`src/rtl/spi_xfer_ctrl.sv`:
```
// ---------------------------------------------------------------------------
// spi_xfer_ctrl
//   Master-mode SPI frame sequencer and baud generator. For each accepted
//   start request it asserts slave select, strobes the TX load into the shift
//   register, generates 2*DATA_BITS SCLK edges at the programmed half period,
//   issues the edge-qualifier pulses the shift register uses to drive MOSI and
//   sample MISO, then releases slave select and strobes RX-valid / done.
//
// Parameters
//   DATA_BITS  bits per frame (SCLK edges per frame = 2*DATA_BITS)
//   CNT_W      half-period counter width (half period up to 1024 PCLK)
//
// Ports
//   PCLK                  in   system clock, rising edge
//   PRESET_n              in   asynchronous active-low reset
//   spe_i                 in   SPI enable; low aborts a frame in progress
//   start_i               in   request one frame (taken only in idle with spe_i)
//   cpol_i                in   SCLK idle level
//   cpha_i                in   clock phase (0: sample on leading edge)
//   sppr_i                in   baud pre-selector
//   spr_i                 in   baud selector
//   ss_o                  out  slave select, active low
//   sclk_o                out  serial clock
//   send_data_o           out  1-cycle TX load strobe
//   receive_data_o        out  1-cycle RX-valid strobe
//   mosi_send_sclk_o      out  shift pulse, cycle before an SCLK fall (modes 0/3)
//   mosi_send_sclk0_o     out  shift pulse, cycle before an SCLK rise (modes 1/2)
//   miso_receive_sclk_o   out  sample pulse, cycle before an SCLK rise (modes 0/3)
//   miso_receive_sclk0_o  out  sample pulse, cycle before an SCLK fall (modes 1/2)
//   busy_o                out  high from load through done
//   done_o                out  1-cycle completion pulse
// ---------------------------------------------------------------------------
module spi_xfer_ctrl #(
    parameter int unsigned DATA_BITS = 8,
    parameter int unsigned CNT_W     = 11
) (
    input  logic       PCLK,
    input  logic       PRESET_n,
    input  logic       spe_i,
    input  logic       start_i,
    input  logic       cpol_i,
    input  logic       cpha_i,
    input  logic [2:0] sppr_i,
    input  logic [2:0] spr_i,
    output logic       ss_o,
    output logic       sclk_o,
    output logic       send_data_o,
    output logic       receive_data_o,
    output logic       mosi_send_sclk_o,
    output logic       mosi_send_sclk0_o,
    output logic       miso_receive_sclk_o,
    output logic       miso_receive_sclk0_o,
    output logic       busy_o,
    output logic       done_o
);

    localparam int unsigned EDGE_W = $clog2(2 * DATA_BITS);
    localparam logic [EDGE_W-1:0] LAST_EDGE = EDGE_W'(2 * DATA_BITS - 1);

    typedef enum logic [2:0] {
        StIdle,
        StLoad,
        StLead,
        StXfer,
        StTrail,
        StDone
    } state_e;

    state_e             state_q, state_d;
    logic [CNT_W-1:0]   cnt_q, cnt_d;
    logic [CNT_W-1:0]   half_m1_q, half_m1_d;
    logic [EDGE_W-1:0]  edge_q, edge_d;
    logic               sclk_q, sclk_d;
    logic               cpol_q, cpol_d;
    logic               cpha_q, cpha_d;

    logic [CNT_W-1:0]   half_calc;
    logic               last_half;
    logic               leading;
    logic               use_main;
    logic               send_evt;
    logic               recv_evt;

    // Half period H = (sppr+1) << spr; at most 8 << 7 = 1024, fits CNT_W bits.
    assign half_calc = (CNT_W'(sppr_i) + CNT_W'(1)) << spr_i;

    assign last_half = (cnt_q == half_m1_q);

    // ------------------------------------------------------------------
    // State register
    // ------------------------------------------------------------------
    always_ff @(posedge PCLK or negedge PRESET_n) begin
        if (!PRESET_n) begin
            state_q   <= StIdle;
            cnt_q     <= '0;
            half_m1_q <= '0;
            edge_q    <= '0;
            sclk_q    <= 1'b0;
            cpol_q    <= 1'b0;
            cpha_q    <= 1'b0;
        end else begin
            state_q   <= state_d;
            cnt_q     <= cnt_d;
            half_m1_q <= half_m1_d;
            edge_q    <= edge_d;
            sclk_q    <= sclk_d;
            cpol_q    <= cpol_d;
            cpha_q    <= cpha_d;
        end
    end

    // ------------------------------------------------------------------
    // Next-state logic
    // ------------------------------------------------------------------
    always_comb begin
        state_d   = state_q;
        cnt_d     = cnt_q;
        half_m1_d = half_m1_q;
        edge_d    = edge_q;
        sclk_d    = sclk_q;
        cpol_d    = cpol_q;
        cpha_d    = cpha_q;

        case (state_q)
            StIdle: begin
                // Idle clock level tracks the live cpol setting.
                sclk_d = cpol_i;
                cnt_d  = '0;
                edge_d = '0;
                if (start_i && spe_i) begin
                    state_d = StLoad;
                end
            end

            StLoad: begin
                // Frame configuration is frozen here for the whole frame.
                cpol_d    = cpol_i;
                cpha_d    = cpha_i;
                half_m1_d = half_calc - CNT_W'(1);
                sclk_d    = cpol_i;
                cnt_d     = '0;
                edge_d    = '0;
                state_d   = StLead;
            end

            StLead: begin
                if (last_half) begin
                    cnt_d   = '0;
                    state_d = StXfer;
                end else begin
                    cnt_d = cnt_q + CNT_W'(1);
                end
            end

            StXfer: begin
                if (last_half) begin
                    cnt_d  = '0;
                    sclk_d = ~sclk_q;
                    if (edge_q == LAST_EDGE) begin
                        // Final edge returns SCLK to the idle level.
                        edge_d  = '0;
                        state_d = StTrail;
                    end else begin
                        edge_d = edge_q + EDGE_W'(1);
                    end
                end else begin
                    cnt_d = cnt_q + CNT_W'(1);
                end
            end

            StTrail: begin
                if (last_half) begin
                    cnt_d   = '0;
                    state_d = StDone;
                end else begin
                    cnt_d = cnt_q + CNT_W'(1);
                end
            end

            StDone: begin
                sclk_d  = cpol_q;
                state_d = StIdle;
            end

            default: begin
                state_d = StIdle;
            end
        endcase

        // Abort overrides everything; in load the latched cpol is not yet valid.
        if (!spe_i && (state_q != StIdle)) begin
            state_d = StIdle;
            cnt_d   = '0;
            edge_d  = '0;
            sclk_d  = (state_q == StLoad) ? cpol_i : cpol_q;
        end
    end

    // ------------------------------------------------------------------
    // Edge-qualifier pulse decode
    // ------------------------------------------------------------------
    always_comb begin
        // Even edge index is a leading edge (first edge away from idle level).
        leading  = ~edge_q[0];
        // Modes 0/3 use the *_sclk pair, modes 1/2 the *_sclk0 pair.
        use_main = (cpol_q == cpha_q);
        send_evt = 1'b0;
        recv_evt = 1'b0;

        if ((state_q == StLead) && last_half && !cpha_q) begin
            // cpha=0: first bit must be on MOSI before the first (sampling) edge.
            send_evt = 1'b1;
        end

        if ((state_q == StXfer) && last_half) begin
            if (cpha_q) begin
                send_evt = leading;
                recv_evt = ~leading;
            end else begin
                // Last trailing edge would shift a ninth bit; suppress it.
                send_evt = ~leading && (edge_q != LAST_EDGE);
                recv_evt = leading;
            end
        end
    end

    // ------------------------------------------------------------------
    // Outputs
    // ------------------------------------------------------------------
    always_comb begin
        ss_o                 = 1'b1;
        busy_o               = (state_q != StIdle);
        sclk_o               = sclk_q;
        send_data_o          = spe_i && (state_q == StLoad);
        receive_data_o       = spe_i && (state_q == StDone);
        done_o               = spe_i && (state_q == StDone);
        mosi_send_sclk_o     = spe_i && send_evt && use_main;
        mosi_send_sclk0_o    = spe_i && send_evt && !use_main;
        miso_receive_sclk_o  = spe_i && recv_evt && use_main;
        miso_receive_sclk0_o = spe_i && recv_evt && !use_main;

        if ((state_q == StLoad) || (state_q == StLead) ||
            (state_q == StXfer) || (state_q == StTrail)) begin
            ss_o = 1'b0;
        end
    end

endmodule

```
`config.mk`:
```
export PLATFORM = ihp-sg13g2
export DESIGN_NAME = spi_xfer_ctrl
export DESIGN_NICKNAME = d
export VERILOG_FILES = /design/src/rtl/spi_xfer_ctrl.sv
export SDC_FILE = /design/constraint.sdc
export NUM_CORES = 1
export LEC_CHECK = 0
export BUFFER_PORTS_ARGS = -buffer_cell sg13g2_buf_2
export CAP_MARGIN = 20
export CORE_ASPECT_RATIO = 2
export CORE_MARGIN = 20
export CORE_UTILIZATION = 28
export DETAILED_ROUTE_END_ITERATION = 8
export SLEW_MARGIN = 20
export SYNTH_ARGS = -nofsm -noshare
export SYNTH_HDL_FRONTEND = slang
export SYNTH_SLANG_ARGS = --single-unit
```
`constraint.sdc`:
```
create_clock -name PCLK -period 3.4 [get_ports PCLK]
set_input_delay 0.51 -clock PCLK [delete_from_list [all_inputs] [get_ports PCLK]]
set_output_delay 0.51 -clock PCLK [all_outputs]
set_load 0.03 [all_outputs]
```
# Word level (Yosys, flattened, before mapping)
# Cells that the tools add are included.
[totals]
regBits = 32
latchBits = 0
ramBits = 0
mem_bits_ro = 0
in_bits = 12
elab_cells = 82
memories = 0
[op_classes]
addsub = 4
mul = 0
div_mod_pow = 0
order_cmp = 0
eq_ne = 14
shift = 1
n_mux = 24
bitwise = 2
reduce_logical = 30
[op_table]
columns = ["cell", "count"]
rows = [
  ["$mux 11", 2],
  ["$pmux 11 s2", 1],
  ["$mux 3", 6],
  ["$ne 3x3->1 const B", 5],
  ["$pmux 3 s5", 1],
  ["$logic_and 1x1->1", 14],
  ["$mux 4", 3],
  ["$add 11x1->11 const B", 1],
  ["$eq 11x11->1", 1],
  ["$shl 4x3->11", 1],
  ["$sub 11x1->11 const B", 1],
  ["$mux 1", 9],
  ["$reduce_bool 3->1", 3],
  ["$pmux 4 s2", 1],
  ["$eq 3x2->1 const B", 2],
  ["$eq 3x3->1 const B", 2],
  ["$reduce_and 5->1", 1],
  ["$add 3x1->4 const B", 1],
  ["$add 4x1->4 const B", 1],
  ["$eq 4x4->1 const B", 1],
  ["$ne 4x4->1 const B", 1],
  ["$reduce_and 2->1", 2],
  ["$reduce_bool 4->1", 1],
  ["$eq 3x1->1 const B", 1],
  ["other kinds (8)", 13],
]

# Longest topological paths before layout
# Gate-level depths: netlist of the first run.
[depth]
depth_word = 7
ltp_mapped = 7

# Worst setup path before layout of the first run
# No wires, ideal clock.
[synth_timing]
kind = "input -> output"
startpoint = "input spe_i"
endpoint = "output receive_data_o"
arrival_ns = 1.147
required_time_ns = 2.890
slack_ns = 1.743
cell_stages = 4
path_cell_list = "buf_2 > nand2_1 > nor2_1 > buf_1"
[synth_between]
elab_chain_cells = 1
[synth_lines]
columns = ["element", "line", "source"]
rows = [
  ["start, declared", "39", "input logic spe_i,"],
  ["$logic_and 1x1->1", "n/a", ""],
  ["end, declared", "48", "output logic receive_data_o,"],
]
# No other way between the ends.

# Worst setup path in the final report of the first run
[layout_timing]
startpoint = "register cnt_q[3]"
endpoint = "output mosi_send_sclk0_o"
[layout_between]
elab_chain_cells = 7
elab_cells_between_ends = 8
[layout_lines]
columns = ["element", "line", "source"]
rows = [
  ["start, declared", "70", "logic [CNT_W-1:0] cnt_q, cnt_d;"],
  ["start signal, assigned", "103", "cnt_q <= cnt_d;"],
  ["$eq 11x11->1 (*)", "87", "assign last_half = (cnt_q == half_m1_q);"],
  ["$logic_and 1x1->1 (2 in a row)", "210", "if ((state_q == StLead) && last_half && !cpha_q) begin"],
  ["$mux 1", "210", ""],
  ["$mux 1 (*)", "215", "if ((state_q == StXfer) && last_half) begin"],
  ["$logic_and 1x1->1 (*) (2 in a row)", "238", "mosi_send_sclk0_o = spe_i && send_evt && !use_main;"],
  ["end, declared", "50", "output logic mosi_send_sclk0_o,"],
]
# Every way passes the cells marked *; elsewhere a longest branch is shown, timed or not.

==> results by group, run 1 <==
Worst setup path
  • Top delay family on crit path: simple AND/OR/NAND/NOR gates
  • R2R cell count: 7
  • Stages on the worst setup path: 6
  • Flop-to-flop setup slack: 1.90 ns
  • Slowest cell on the critical path: dfrbpq_1
  • CP Buf/Inv Count: 1
  • Crit path largest cell delay: 0.23 ns
  • Data arrival, critical path: around 1.3 ns
  • CP required: 2.89 ns
  • Startpoint class of the critical path: register
  • Crit-path cells: xor2_1 > nor4_2 > and3_1 > nand4_1 > nor2b_1 > buf_2
  • Crit Path Class: reg -> out
  • Crit Path Max Fanout: 5
  • CP Capture Type: primary output

Drt
  • Wire per inst: 27.0 µm
  • Detailed router's first-iteration violation count: ~120
  • Routed WL: ~7.5 mm
  • DR DRC count: 0
  • DR pass1 iterations: 4
  • DR vias/cell: 6.72
  • DRT antenna net count: 0
  • Vias: approximately 1900

Timing
  • Final setup margin: about 1.6 ns
  • Final setup violation count: 0
  • Max-slew headroom: between 80 and 90%
  • Slew Viols, Final: 0
  • Fin crit period: 1.82 ns
  • Final TNS setup: 0 ns
  • Final hold viol count: 0
  • Max-fanout violation count: 0
  • Measured slew at the worst slew-check pin: ~0.32 ns
  • Final Skew: between 0.003 and 0.004 ns
  • Period utilisation layout: 53.7%
  • RSZ-0062 raised after global routing: no
  • Fmax: around 550 MHz

Global route
  • Vias in the first global route: ~1800
  • Largest net degree at the start of global routing: 9
  • First-pass GRT wire length: 12.0 mm
  • GR Util All Layers: under 10%
  • GRT Residual Overflow: 0
  • Antenna violations before repair: 0

Clock tree
  • Hold Buf Count CTS: 0
  • CTS clk-pin slew, worst paths: around 0.02 ns
  • Clk buf depth: 2
  • Setup bufs post-CTS: 0
  • Post-cts sizing count: 0
  • Num CTS Buffers: 9
  • Clock Sinks: 31
  • H-tree depth: 3
  • TritonCTS clock tree: done
  • Worst skew pair latency: 0.17 ns
  • CTS root buf: buf_8

Layout
  • Post-route cell area: between 4000 and 5000 µm²
  • Final Util: 32.6%
  • Nets@finish: 290
  • Synth-to-layout area growth: 11.2%
  • Share of cells above drive strength 1: between 10% and 20%
  • N_diodes: 0

Placement
  • Final HPWL DP: 6.16 mm
  • Final RePlAce weighted congestion: 0.495
  • Post-placement setup slack: 1.71 ns
  • PortBufs: 21
  • Area post-placement: 3840 µm²

Hold path
  • Worst hold stages: 2
  • Hold Crit Class: reg -> reg

Synth
  • Mapped cell area: roughly 3600 µm²
  • Seq cells post-synth: 31
  • Syn_nets: 255
  • Seq/Total Area, Yosys: 41.7%
  • Post-Syn Instances: 243
  • YS warnings: 1
  • Avg Synthesized Cell Area: 15.0 µm²
  • Count of different cell masters after synthesis: 29

Pwr
  • Pwr dens: ~240 nW/µm²
  • LEAKAGE: ~530 nW
  • Maximum vdd drop: 2.82 mV

Die
  • Starting density of the core: between 20% and 30%
  • Cell Rows: 41
  • Core Box Area: 12400 µm²
  • Die X: 121 µm
  • Die height: between 200 and 250 µm
  • I/O pin count: 22
  • Full die area: 24300 µm²
  • Tap Count: 0

Job
  • Max-Cap Viols: 0

Status
  • Status: complete, no violations
[synth_stat cells]
master     n  area share [%]
dfrbpq_1  31              42
nor2_1    30             6.0
o21ai_1   22             5.5
nand2_1   15             3.0
inv_1     14             2.1
a21oi_1   13             3.2
xor2_1    13             5.2
nor3_1    10             2.5
mux2_1     9             4.5
xnor2_1    9             3.6
buf_2      8             2.0
nand4_1    7             2.1
nor4_1     7             2.1
buf_1      6             1.2
nand2b_1   6             1.5
a22oi_1    5             1.5
nand3_1    5             1.2
and2_1     4             1.0
nor2b_1    4             1.0
or2_1      4             1.0
or4_1      4             1.6
a221oi_1   3             1.2
and3_1     3             1.0
nand3b_1   3             1.0
a21o_1     2            0.70
and4_1     2            0.80
nor4_2     2             1.2
buf_4      1            0.40
nor2_2     1            0.30
[tightest hold or removal path: stages (launching register included)]
cell	delay, ns
dfrbpq_1	0.18
inv_1	0.04
o21ai_1	0.06
[routing by layer]
layer   wire length (µm)  part of all wire [%]  GRT usage [%]  up-vias
Metal1                 -                     -              -      937
Metal2              4390                    59           13.8      835
Metal3              2370                    32           5.18       89
Metal4               733                   9.8          0.824        0
Metal5                 0                     0              0        -
[cells in the final DEF (no fill, tap or decap), types with 5 or more instances in the layout]
master	synthesis	layout
buf_1	6	18
nor3_1	10	10
mux2_1	9	9
nor4_1	7	7
nand3_1	5	5
nand2_1	15	15
nand4_1	7	7
o21ai_1	22	22
a21oi_1	13	13
xor2_1	13	13
nand2b_1	6	6
a22oi_1	5	5
inv_1	14	15
nor2_1	30	30
buf_2	8	21
dfrbpq_1	31	31
xnor2_1	9	9
buf_8	0	9
[stage by stage]
step / power [mW] / cells / hold slack, ns
finish: 0.977 / 277 / 0.309
floorplan: 0.642 / 243 / 0.278
CTS: 0.983 / 277 / 0.310
detailed placement: 0.680 / 267 / 0.302
global placement: 0.676 / 267 / 0.298
global route: 1.02 / 277 / 0.327
[logic make-up (layout without fill, tap and decap cells)]
| logic type | Yosys count | in the layout | share of synthesized area (%) |
|---|---|---|---|
| AOI/OAI and AO/OA | 45 | 45 | 12.1 |
| DFF | 31 | 31 | 41.7 |
| and+or+nand+nor | 107 | 107 | 27.3 |
| muxes | 9 | 9 | 4.48 |
| xor gates and xnor gates | 22 | 22 | 8.76 |
| buffers and inverters | 29 | 63 | 5.67 |
[worst paths after layout]
kind | endpoint | from
min | half_m1_q[8]$_DFFE_PN0P_ | half_m1_q[8]$_DFFE_PN0P_
min in group asynchronous | cnt_q[8]$_DFFE_PN0P_ | PRESET_n
max reg2reg | half_m1_q[6]$_DFFE_PN0P_ | state_q[1]$_DFFE_PN0P_
min reg2reg | half_m1_q[8]$_DFFE_PN0P_ | half_m1_q[8]$_DFFE_PN0P_
max | mosi_send_sclk0_o | cnt_q[3]$_DFFE_PN0P_
max in group asynchronous | half_m1_q[9]$_DFFE_PN0P_ | PRESET_n
[power by group]
group / internal, mW / switching (mW) / total, mW
Combinational: 0.0543 / 0.0649 / 0.119
Sequential: 0.535 / 0.0217 / 0.557
Clock: 0.194 / 0.106 / 0.301
[final cells by class]
| class | instances | area, µm² |
|---|---|---|
| flip-flops and latches | 31 | 1520 |
| fillers | 841 | 8370 |
| multi-input cells | 183 | 1920 |
| clock buffers | 9 | 212 |
| clock inverters | 1 | 5.44 |
| repair buffers | 39 | 321 |
| inverters | 14 | 76.2 |
[registers in the layout, indices dropped and copies added (netlist names)]
name,count
cnt_q,11
cpol_q,1
cpha_q,1
half_m1_q,10
edge_q,4
state_q,3
sclk_o,1
No activity file was read; power rests on OpenSTA's default activity.
==> run 2, diff against run 1 <==
==> constraint.sdc (replaced) <==
create_clock -name PCLK -period 1.5 [get_ports PCLK]
set_input_delay 0.225 -clock PCLK [delete_from_list [all_inputs] [get_ports PCLK]]
set_output_delay 0.225 -clock PCLK [all_outputs]
set_load 0.03 [all_outputs]
==> run 2 against run 1 <==
  * Worst hold slack worse by 0.064 ns
  * Sequential share of layout area is 0.83 points lower
  * Total power is 130% higher
  * Critical path type unchanged
  * Clock power is 130% higher
  * Largest cell class unchanged
  * Non-clock buffer count is 15 higher
  * First-iteration DRC count is 78% higher
  * Critical endpoint is now mosi_send_sclk_o
==> results by group, run 2 (synthesized netlist as in run 1, its figures left out) <==
Timing
  • Slew Viols, Final: 0 (unchanged)
  • Final setup margin: 0.0276 ns (was 1.58 ns)
  • Final Skew: 0.00205 ns (was 0.00379 ns)
  • Period utilisation layout: 98.2%
  • Max-slew headroom: 86.6% (was 87.3%)
  • Final TNS setup: 0 ns (unchanged)
  • Final setup violation count: 0 (unchanged)
  • Final hold viol count: 0 (unchanged)
  • Max-fanout violation count: 0 (unchanged)
  • Fin crit period: 1.47 ns
  • Measured slew at the worst slew-check pin: 0.337 ns (was 0.320 ns)
  • RSZ-0062 raised after global routing: yes (was no)
  • Worst hold slack: 0.245 ns (was 0.309 ns)
  • Fmax: 679 MHz

Layout
  • Max reg flops: 11 (unchanged)
  • Largest Register: cnt_q (unchanged)
  • Nets@finish: 305 (was 290)
  • Share of cells above drive strength 1: 15.8% (was 11.9%)
  • Most frequent cells in the layout: 33 x buf_1, 30 x nor2_1, 22 x o21ai_1, 21 x dfrbpq_1, 21 x buf_2 (was 31 x dfrbpq_1, 30 x nor2_1, 22 x o21ai_1, 21 x buf_2, 18 x buf_1)
  • Commonest non-fill, non-tap cell in the layout: buf_1 (was dfrbpq_1)
  • Biggest regs: cnt_q (11), half_m1_q (10), edge_q (4) (unchanged)
  • Fin cells: 292 (was 277)
  • Post-route cell area: 4190 µm² (was 4050 µm²)
  • N_diodes: 0 (unchanged)
  • Fillcell total: 853 (was 841)
  • Final Util: 33.8% (was 32.6%)
  • Synth-to-layout area growth: 15.1% (was 11.2%)

Worst setup path
  • CP required: 1.27 ns (was 2.89 ns)
  • Slowest cell on the critical path: and3_2 (was dfrbpq_1)
  • Startpoint class of the critical path: register (unchanged)
  • Crit-path cells: xor2_1 > nor4_2 > and3_2 > nand4_1 > nor2_1 > buf_2 (was xor2_1 > nor4_2 > and3_1 > nand4_1 > nor2b_1 > buf_2)
  • Crit path largest cell delay: 0.20 ns (was 0.23 ns)
  • CP Buf/Inv Count: 1 (unchanged)
  • CP Capture Type: primary output (unchanged)
  • Crit Path Max Fanout: 3 (was 5)
  • Data arrival, critical path: 1.25 ns (was 1.31 ns)
  • Top delay family on crit path: simple AND/OR/NAND/NOR gates (unchanged)
  • Crit Path Class: reg -> out (unchanged)

Hold path
  • Hold Crit Class: in -> reg (was reg -> reg)

Clock tree
  • H-tree depth: 3 (unchanged)
  • TritonCTS clock tree: done (unchanged)
  • CTS root buf: buf_8 (unchanged)
  • Hold Buf Count CTS: 0 (unchanged)
  • Worst skew pair latency: 0.17 ns (about the same)
  • Num CTS Buffers: 9 (unchanged)
  • CTS clk-pin slew, worst paths: 0.03 ns (was 0.02 ns)
  • Clock Sinks: 31 (unchanged)
  • Clk buf depth: 2 (unchanged)

Die
  • Cell Rows: 41 (unchanged)
  • Die X: 121 µm (unchanged)
  • Full die area: 24300 µm² (unchanged)
  • Core Box Area: 12400 µm² (unchanged)
  • I/O pin count: 22 (unchanged)
  • Tap Count: 0 (unchanged)
  • Die height: 201 µm (unchanged)
  • Starting density of the core: 29.3% (unchanged)

Global route
  • GRT Residual Overflow: 0 (unchanged)
  • Vias in the first global route: 1792 (was 1824)
  • Antenna violations before repair: 0 (unchanged)
  • Largest net degree at the start of global routing: 9 (unchanged)
  • First-pass GRT wire length: 12.1 mm (was 12.0 mm)
  • GR Util All Layers: 4.76% (was 4.65%)

Placement
  • Dpl cells: 273 (was 267)
  • PortBufs: 21 (unchanged)
  • Final HPWL DP: 6.32 mm (was 6.16 mm)
  • Area post-placement: 3880 µm² (was 3840 µm²)
  • Final RePlAce weighted congestion: 0.493 (was 0.495)
  • Post-placement setup slack: 0.107 ns (was 1.71 ns)

Drt
  • Routed WL: 7.86 mm (was 7.49 mm)
  • DRT antenna net count: 0 (unchanged)
  • Metal2 Wirelength: 4.95 mm (was 4.39 mm)
  • Vias: 1962 (was 1861)
  • DR vias/cell: 6.72 (about the same)
  • DR DRC count: 0 (unchanged)
  • DR pass1 iterations: 4 (unchanged)
  • DR top layer: Metal4 (unchanged)
  • Wire per inst: 26.9 µm (was 27.0 µm)
  • Wire length on Metal3: 2.48 mm (was 2.37 mm)
  • Metal4 WL: 434 µm (was 733 µm)
  • Detailed router's first-iteration violation count: 206 (was 116)

Pwr
  • Maximum vdd drop: 6.76 mV (was 2.82 mV)
  • Pwr dens: 531 nW/µm² (was 241 nW/µm²)
  • LEAKAGE: 524 nW (was 535 nW)
  • Total power: 2.23 mW (was 977 µW)

Status
  • Status: complete, no violations (unchanged)

Job
  • Max-Cap Viols: 0 (unchanged)
==> run 2: changes by cell type in the layout (fill, tap and decap cells not counted), sizes merged <==
cell / before / now
buf: 48 / 63
==> run 2: worst register-to-register path, stage delays in order, from the launching register on <==
cell      delay, ns
dfrbpq_1       0.21
xor2_1         0.13
nor3_2         0.14
buf_1          0.10
nand3_1        0.15
o21ai_1        0.21
buf_1          0.21
nor2_1         0.07
==> run 2: metal layers <==
| layer | vias to the layer above | global-route usage (%) |
|---|---|---|
| Metal2 | 916 | 14.9 |
| Metal5 | - | 0 |
| Metal1 | 978 | - |
| Metal3 | 68 | 5.24 |
| Metal4 | 0 | 0.137 |
==> run 2: layout make-up <==
class	instances	area [µm²]	share of cell area, %
sequential	31	1540	36.6
timing repair buffer	54	430	10.3
inverter	14	76.2	1.82
multi-input combinational	183	1930	46.1
clock inverter	1	5.44	0.130
clock buffer	9	212	5.06
==> run 2: final timing paths <==
kind,endpoint,slack [ns],startpoint,cells after the start
min in group asynchronous,cnt_q[7]$_DFFE_PN0P_,0.29,PRESET_n,1
worst min-delay path,cpol_q$_DFF_PN0_,0.25,cpol_i,3
worst max-delay path,mosi_send_sclk_o,0.03,half_m1_q[8]$_DFFE_PN0P_,6
max in group asynchronous,edge_q[0]$_DFFE_PN0P_,0.90,PRESET_n,2
worst max register to register,cnt_q[2]$_DFFE_PN0P_,0.14,cnt_q[9]$_DFFE_PN0P_,7
worst min register to register,half_m1_q[0]$_DFFE_PN0P_,0.31,half_m1_q[0]$_DFFE_PN0P_,2
==> run 2: report_power, final <==
part / internal (mW) / switching [mW] / total [mW]
Sequential: 1.22 / 0.0524 / 1.27
Clock: 0.441 / 0.237 / 0.679
Combinational: 0.128 / 0.151 / 0.279
Total: 1.79 / 0.441 / 2.23
==> run 2: what timing repair did <==
action                                  4_1_cts  5_1_grt
gates cloned                                  0        0
endpoints found under the setup margin        3        3
pin swaps                                     5        6
setup buffers                                 4        5
gates resized for setup                       8        5
==> run 3, diff against run 2 <==
--- a/config.mk
+++ b/config.mk
@@ -10,6 +10,7 @@
 export CORE_ASPECT_RATIO = 2
 export CORE_MARGIN = 20
 export CORE_UTILIZATION = 28
+export CTS_BUF_LIST = sg13g2_buf_4
 export DETAILED_ROUTE_END_ITERATION = 8
 export SLEW_MARGIN = 20
 export SYNTH_ARGS = -nofsm -noshare
==> run 3 against run 2 <==
  * The flow now finishes with violations (negative setup slack)
  * Global-route usage about the same
  * Non-clock buffer count unchanged
  * Total power decreased by 12%
  * Largest cell class unchanged
  * Highest routed layer unchanged
==> results by group, run 3 (synthesized netlist as in run 1, its figures left out) <==
Die
  • Starting density of the core: 29.3% (unchanged)
  • Die height: 201 µm (unchanged)
  • Cell Rows: 41 (unchanged)
  • I/O pin count: 22 (unchanged)
  • Core Box Area: 12400 µm² (unchanged)
  • Tap Count: 0 (unchanged)
  • Full die area: 24300 µm² (unchanged)
  • Die X: 121 µm (unchanged)

Clock tree
  • Hold Buf Count CTS: 0 (unchanged)
  • CTS clk-pin slew, worst paths: 0.04 ns (was 0.03 ns)
  • Clk buf depth: 2 (unchanged)
  • Clock Sinks: 31 (unchanged)
  • Num CTS Buffers: 9 (unchanged)
  • Worst skew pair latency: 0.22 ns (was 0.17 ns)
  • H-tree depth: 3 (unchanged)
  • CTS root buf: buf_4 (was buf_8)
  • TritonCTS clock tree: done (unchanged)

Timing
  • Final Skew: 0.00541 ns (was 0.00205 ns)
  • Max-fanout violation count: 0 (unchanged)
  • Max-slew headroom: 86.7% (was 86.6%)
  • Final hold viol count: 0 (unchanged)
  • Final setup violation count: 3 (was 0)
  • Fin crit period: 1.52 ns (was 1.47 ns)
  • Slew Viols, Final: 0 (unchanged)
  • Period utilisation layout: 101% (was 98.2%)
  • Fmax: 660 MHz (was 679 MHz)
  • RSZ-0062 raised after global routing: yes (unchanged)
  • Final TNS setup: -0.0383 ns (was 0 ns)
  • Final setup margin: -0.0152 ns (was 0.0276 ns)
  • Measured slew at the worst slew-check pin: 0.333 ns (was 0.337 ns)

Drt
  • DRT antenna net count: 0 (unchanged)
  • Routed WL: 7.88 mm (was 7.86 mm)
  • DR DRC count: 0 (unchanged)
  • Vias: 1940 (was 1962)
  • DR vias/cell: 6.64 (was 6.72)
  • Wire length on Metal3: 2.42 mm (was 2.48 mm)
  • DR pass1 iterations: 4 (unchanged)
  • Wire per inst: 27.0 µm (was 26.9 µm)
  • Metal4 WL: 764 µm (was 434 µm)
  • Metal2 Wirelength: 4.70 mm (was 4.95 mm)
  • Detailed router's first-iteration violation count: 190 (was 206)

Worst setup path
  • Crit-path cells: xor2_1 > nor3_2 > and3_2 > nand4_1 > nor2_1 > buf_2 (was xor2_1 > nor4_2 > and3_2 > nand4_1 > nor2_1 > buf_2)
  • Startpoint class of the critical path: register (unchanged)
  • CP required: 1.27 ns (about the same)
  • Slowest cell on the critical path: dfrbpq_1 (was and3_2)
  • Crit path largest cell delay: 0.22 ns (was 0.20 ns)
  • CP Capture Type: primary output (unchanged)
  • Crit Path Class: reg -> out (unchanged)
  • Crit Path Max Fanout: 5 (was 3)
  • Data arrival, critical path: 1.29 ns (was 1.25 ns)

Global route
  • GRT Residual Overflow: 0 (unchanged)
  • First-pass GRT wire length: 12.0 mm (was 12.1 mm)
  • Vias in the first global route: 1791 (was 1792)
  • Largest net degree at the start of global routing: 9 (unchanged)
  • GR Util All Layers: 4.76% (about the same)
  • Antenna violations before repair: 0 (unchanged)

Job
  • Max-Cap Viols: 0 (unchanged)

Layout
  • Largest Register: cnt_q (unchanged)
  • Biggest regs: cnt_q (11), half_m1_q (10), edge_q (4) (unchanged)
  • Share of cells above drive strength 1: 15.8% (unchanged)
  • Final Util: 33.2% (was 33.8%)
  • Fin cells: 292 (unchanged)
  • Commonest non-fill, non-tap cell in the layout: buf_1 (unchanged)
  • Storage cell area: 1530 µm² (was 1540 µm²)
  • Synth-to-layout area growth: 13.3% (was 15.1%)
  • N_diodes: 0 (unchanged)
  • Max reg flops: 11 (unchanged)
  • Most frequent cells in the layout: 33 x buf_1, 30 x nor2_1, 22 x o21ai_1, 22 x dfrbpq_1, 20 x buf_2 (was 33 x buf_1, 30 x nor2_1, 22 x o21ai_1, 21 x dfrbpq_1, 21 x buf_2)
  • Fillcell total: 857 (was 853)
  • Nets@finish: 305 (unchanged)
  • Area of the multi-input gates: 1940 µm² (was 1930 µm²)

Placement
  • Final RePlAce weighted congestion: 0.493 (unchanged)
  • PortBufs: 21 (unchanged)
  • Dpl cells: 273 (unchanged)
  • Post-placement setup slack: 0.107 ns (unchanged)
  • Final HPWL DP: 6.32 mm (unchanged)

Status
  • Status: complete, but fails checks (was complete, no violations)
  • Violated checks: negative setup slack

Pwr
  • Sw Share: 20.2% (was 19.8%)
  • Logic pwr share: 14.2% (was 12.5%)
  • Sequential share of power: 64.7% (was 57.0%)
  • Clk network pwr share: 21.2% (was 30.4%)
  • Switching power: 395 µW (was 441 µW)
  • Pint: 1.56 mW (was 1.79 mW)
  • Maximum vdd drop: 4.66 mV (was 6.76 mV)
  • LEAKAGE: 526 nW (was 524 nW)
  • Pwr dens: 475 nW/µm² (was 531 nW/µm²)

Hold path
  • Hold Crit Class: in -> reg (unchanged)
[run 3: worst max-delay path: cells and delay by family (launching register included)]
family / cells / cell delay [ns]
AND/OR/NAND/NOR: 4 / 0.58
buffers and inverters: 1 / 0.13
flip-flops: 1 / 0.22
XOR/XNOR: 1 / 0.13
[run 3: worst paths after layout]
kind / startpoint / to / slack, ns / depth (start not counted)
worst max-delay path: cnt_q[1]$_DFFE_PN0P_ / mosi_send_sclk_o / -0.02 / 6
worst min-delay path: cpol_i / cpol_q$_DFF_PN0_ / 0.19 / 3
worst max register to register: cnt_q[1]$_DFFE_PN0P_ / cnt_q[2]$_DFFE_PN0P_ / 0.12 / 7
worst min register to register: half_m1_q[0]$_DFFE_PN0P_ / half_m1_q[0]$_DFFE_PN0P_ / 0.32 / 2
max in group asynchronous: PRESET_n / state_q[2]$_DFFE_PN0P_ / 0.96 / 2
min in group asynchronous: PRESET_n / cnt_q[7]$_DFFE_PN0P_ / 0.24 / 1
[run 3: what timing repair did]
item | in CTS | in global routing
pin swaps | 5 | 5
gates cloned | 0 | 0
setup buffers | 5 | 4
resized for setup | 10 | 4
endpoints found under the setup margin | 4 | 4
endpoints found under the hold margin | 0 | 0
[run 3: layout make-up]
| class | count | share of cell area, % |
|---|---|---|
| Sequential cell | 31 | 37.2 |
| Clock buffer | 9 | 3.16 |
| Inverter | 14 | 1.85 |
| Multi-Input combinational cell | 183 | 46.9 |
| Clock inverter | 1 | 0.132 |
| Timing Repair Buffer | 54 | 10.8 |
[run 3: power groups by stage]
| stage | combinational [mW] | clock [mW] | sequential [mW] |
|---|---|---|---|
| after floorplan | 0.197 | 0 | 1.26 |
| after global placement | 0.268 | 0 | 1.28 |
| after detailed placement | 0.270 | 0 | 1.28 |
| after CTS | 0.276 | 0.429 | 1.27 |
| after global routing | 0.308 | 0.468 | 1.28 |
| final | 0.277 | 0.415 | 1.27 |
[run 3: stage by stage]
step           total power, mW  hold WS, ns  area (µm²)
6_report                  1.96        0.186        4130
5_1_grt                   2.05        0.176        4130
4_1_cts                   1.97        0.178        4090
3_5_place_dp              1.55        0.308        3880
3_3_place_gp              1.54        0.296        3880
2_1_floorplan             1.46        0.278        3650
[run 3: routing by layer]
metal   share of wire, %  vias to the layer above  GRT usage (%)
Metal4               9.7                        0          0.137
Metal1                 -                      975              -
Metal5                 0                        -              0
Metal2                60                      867           14.9
Metal3                31                       98           5.27
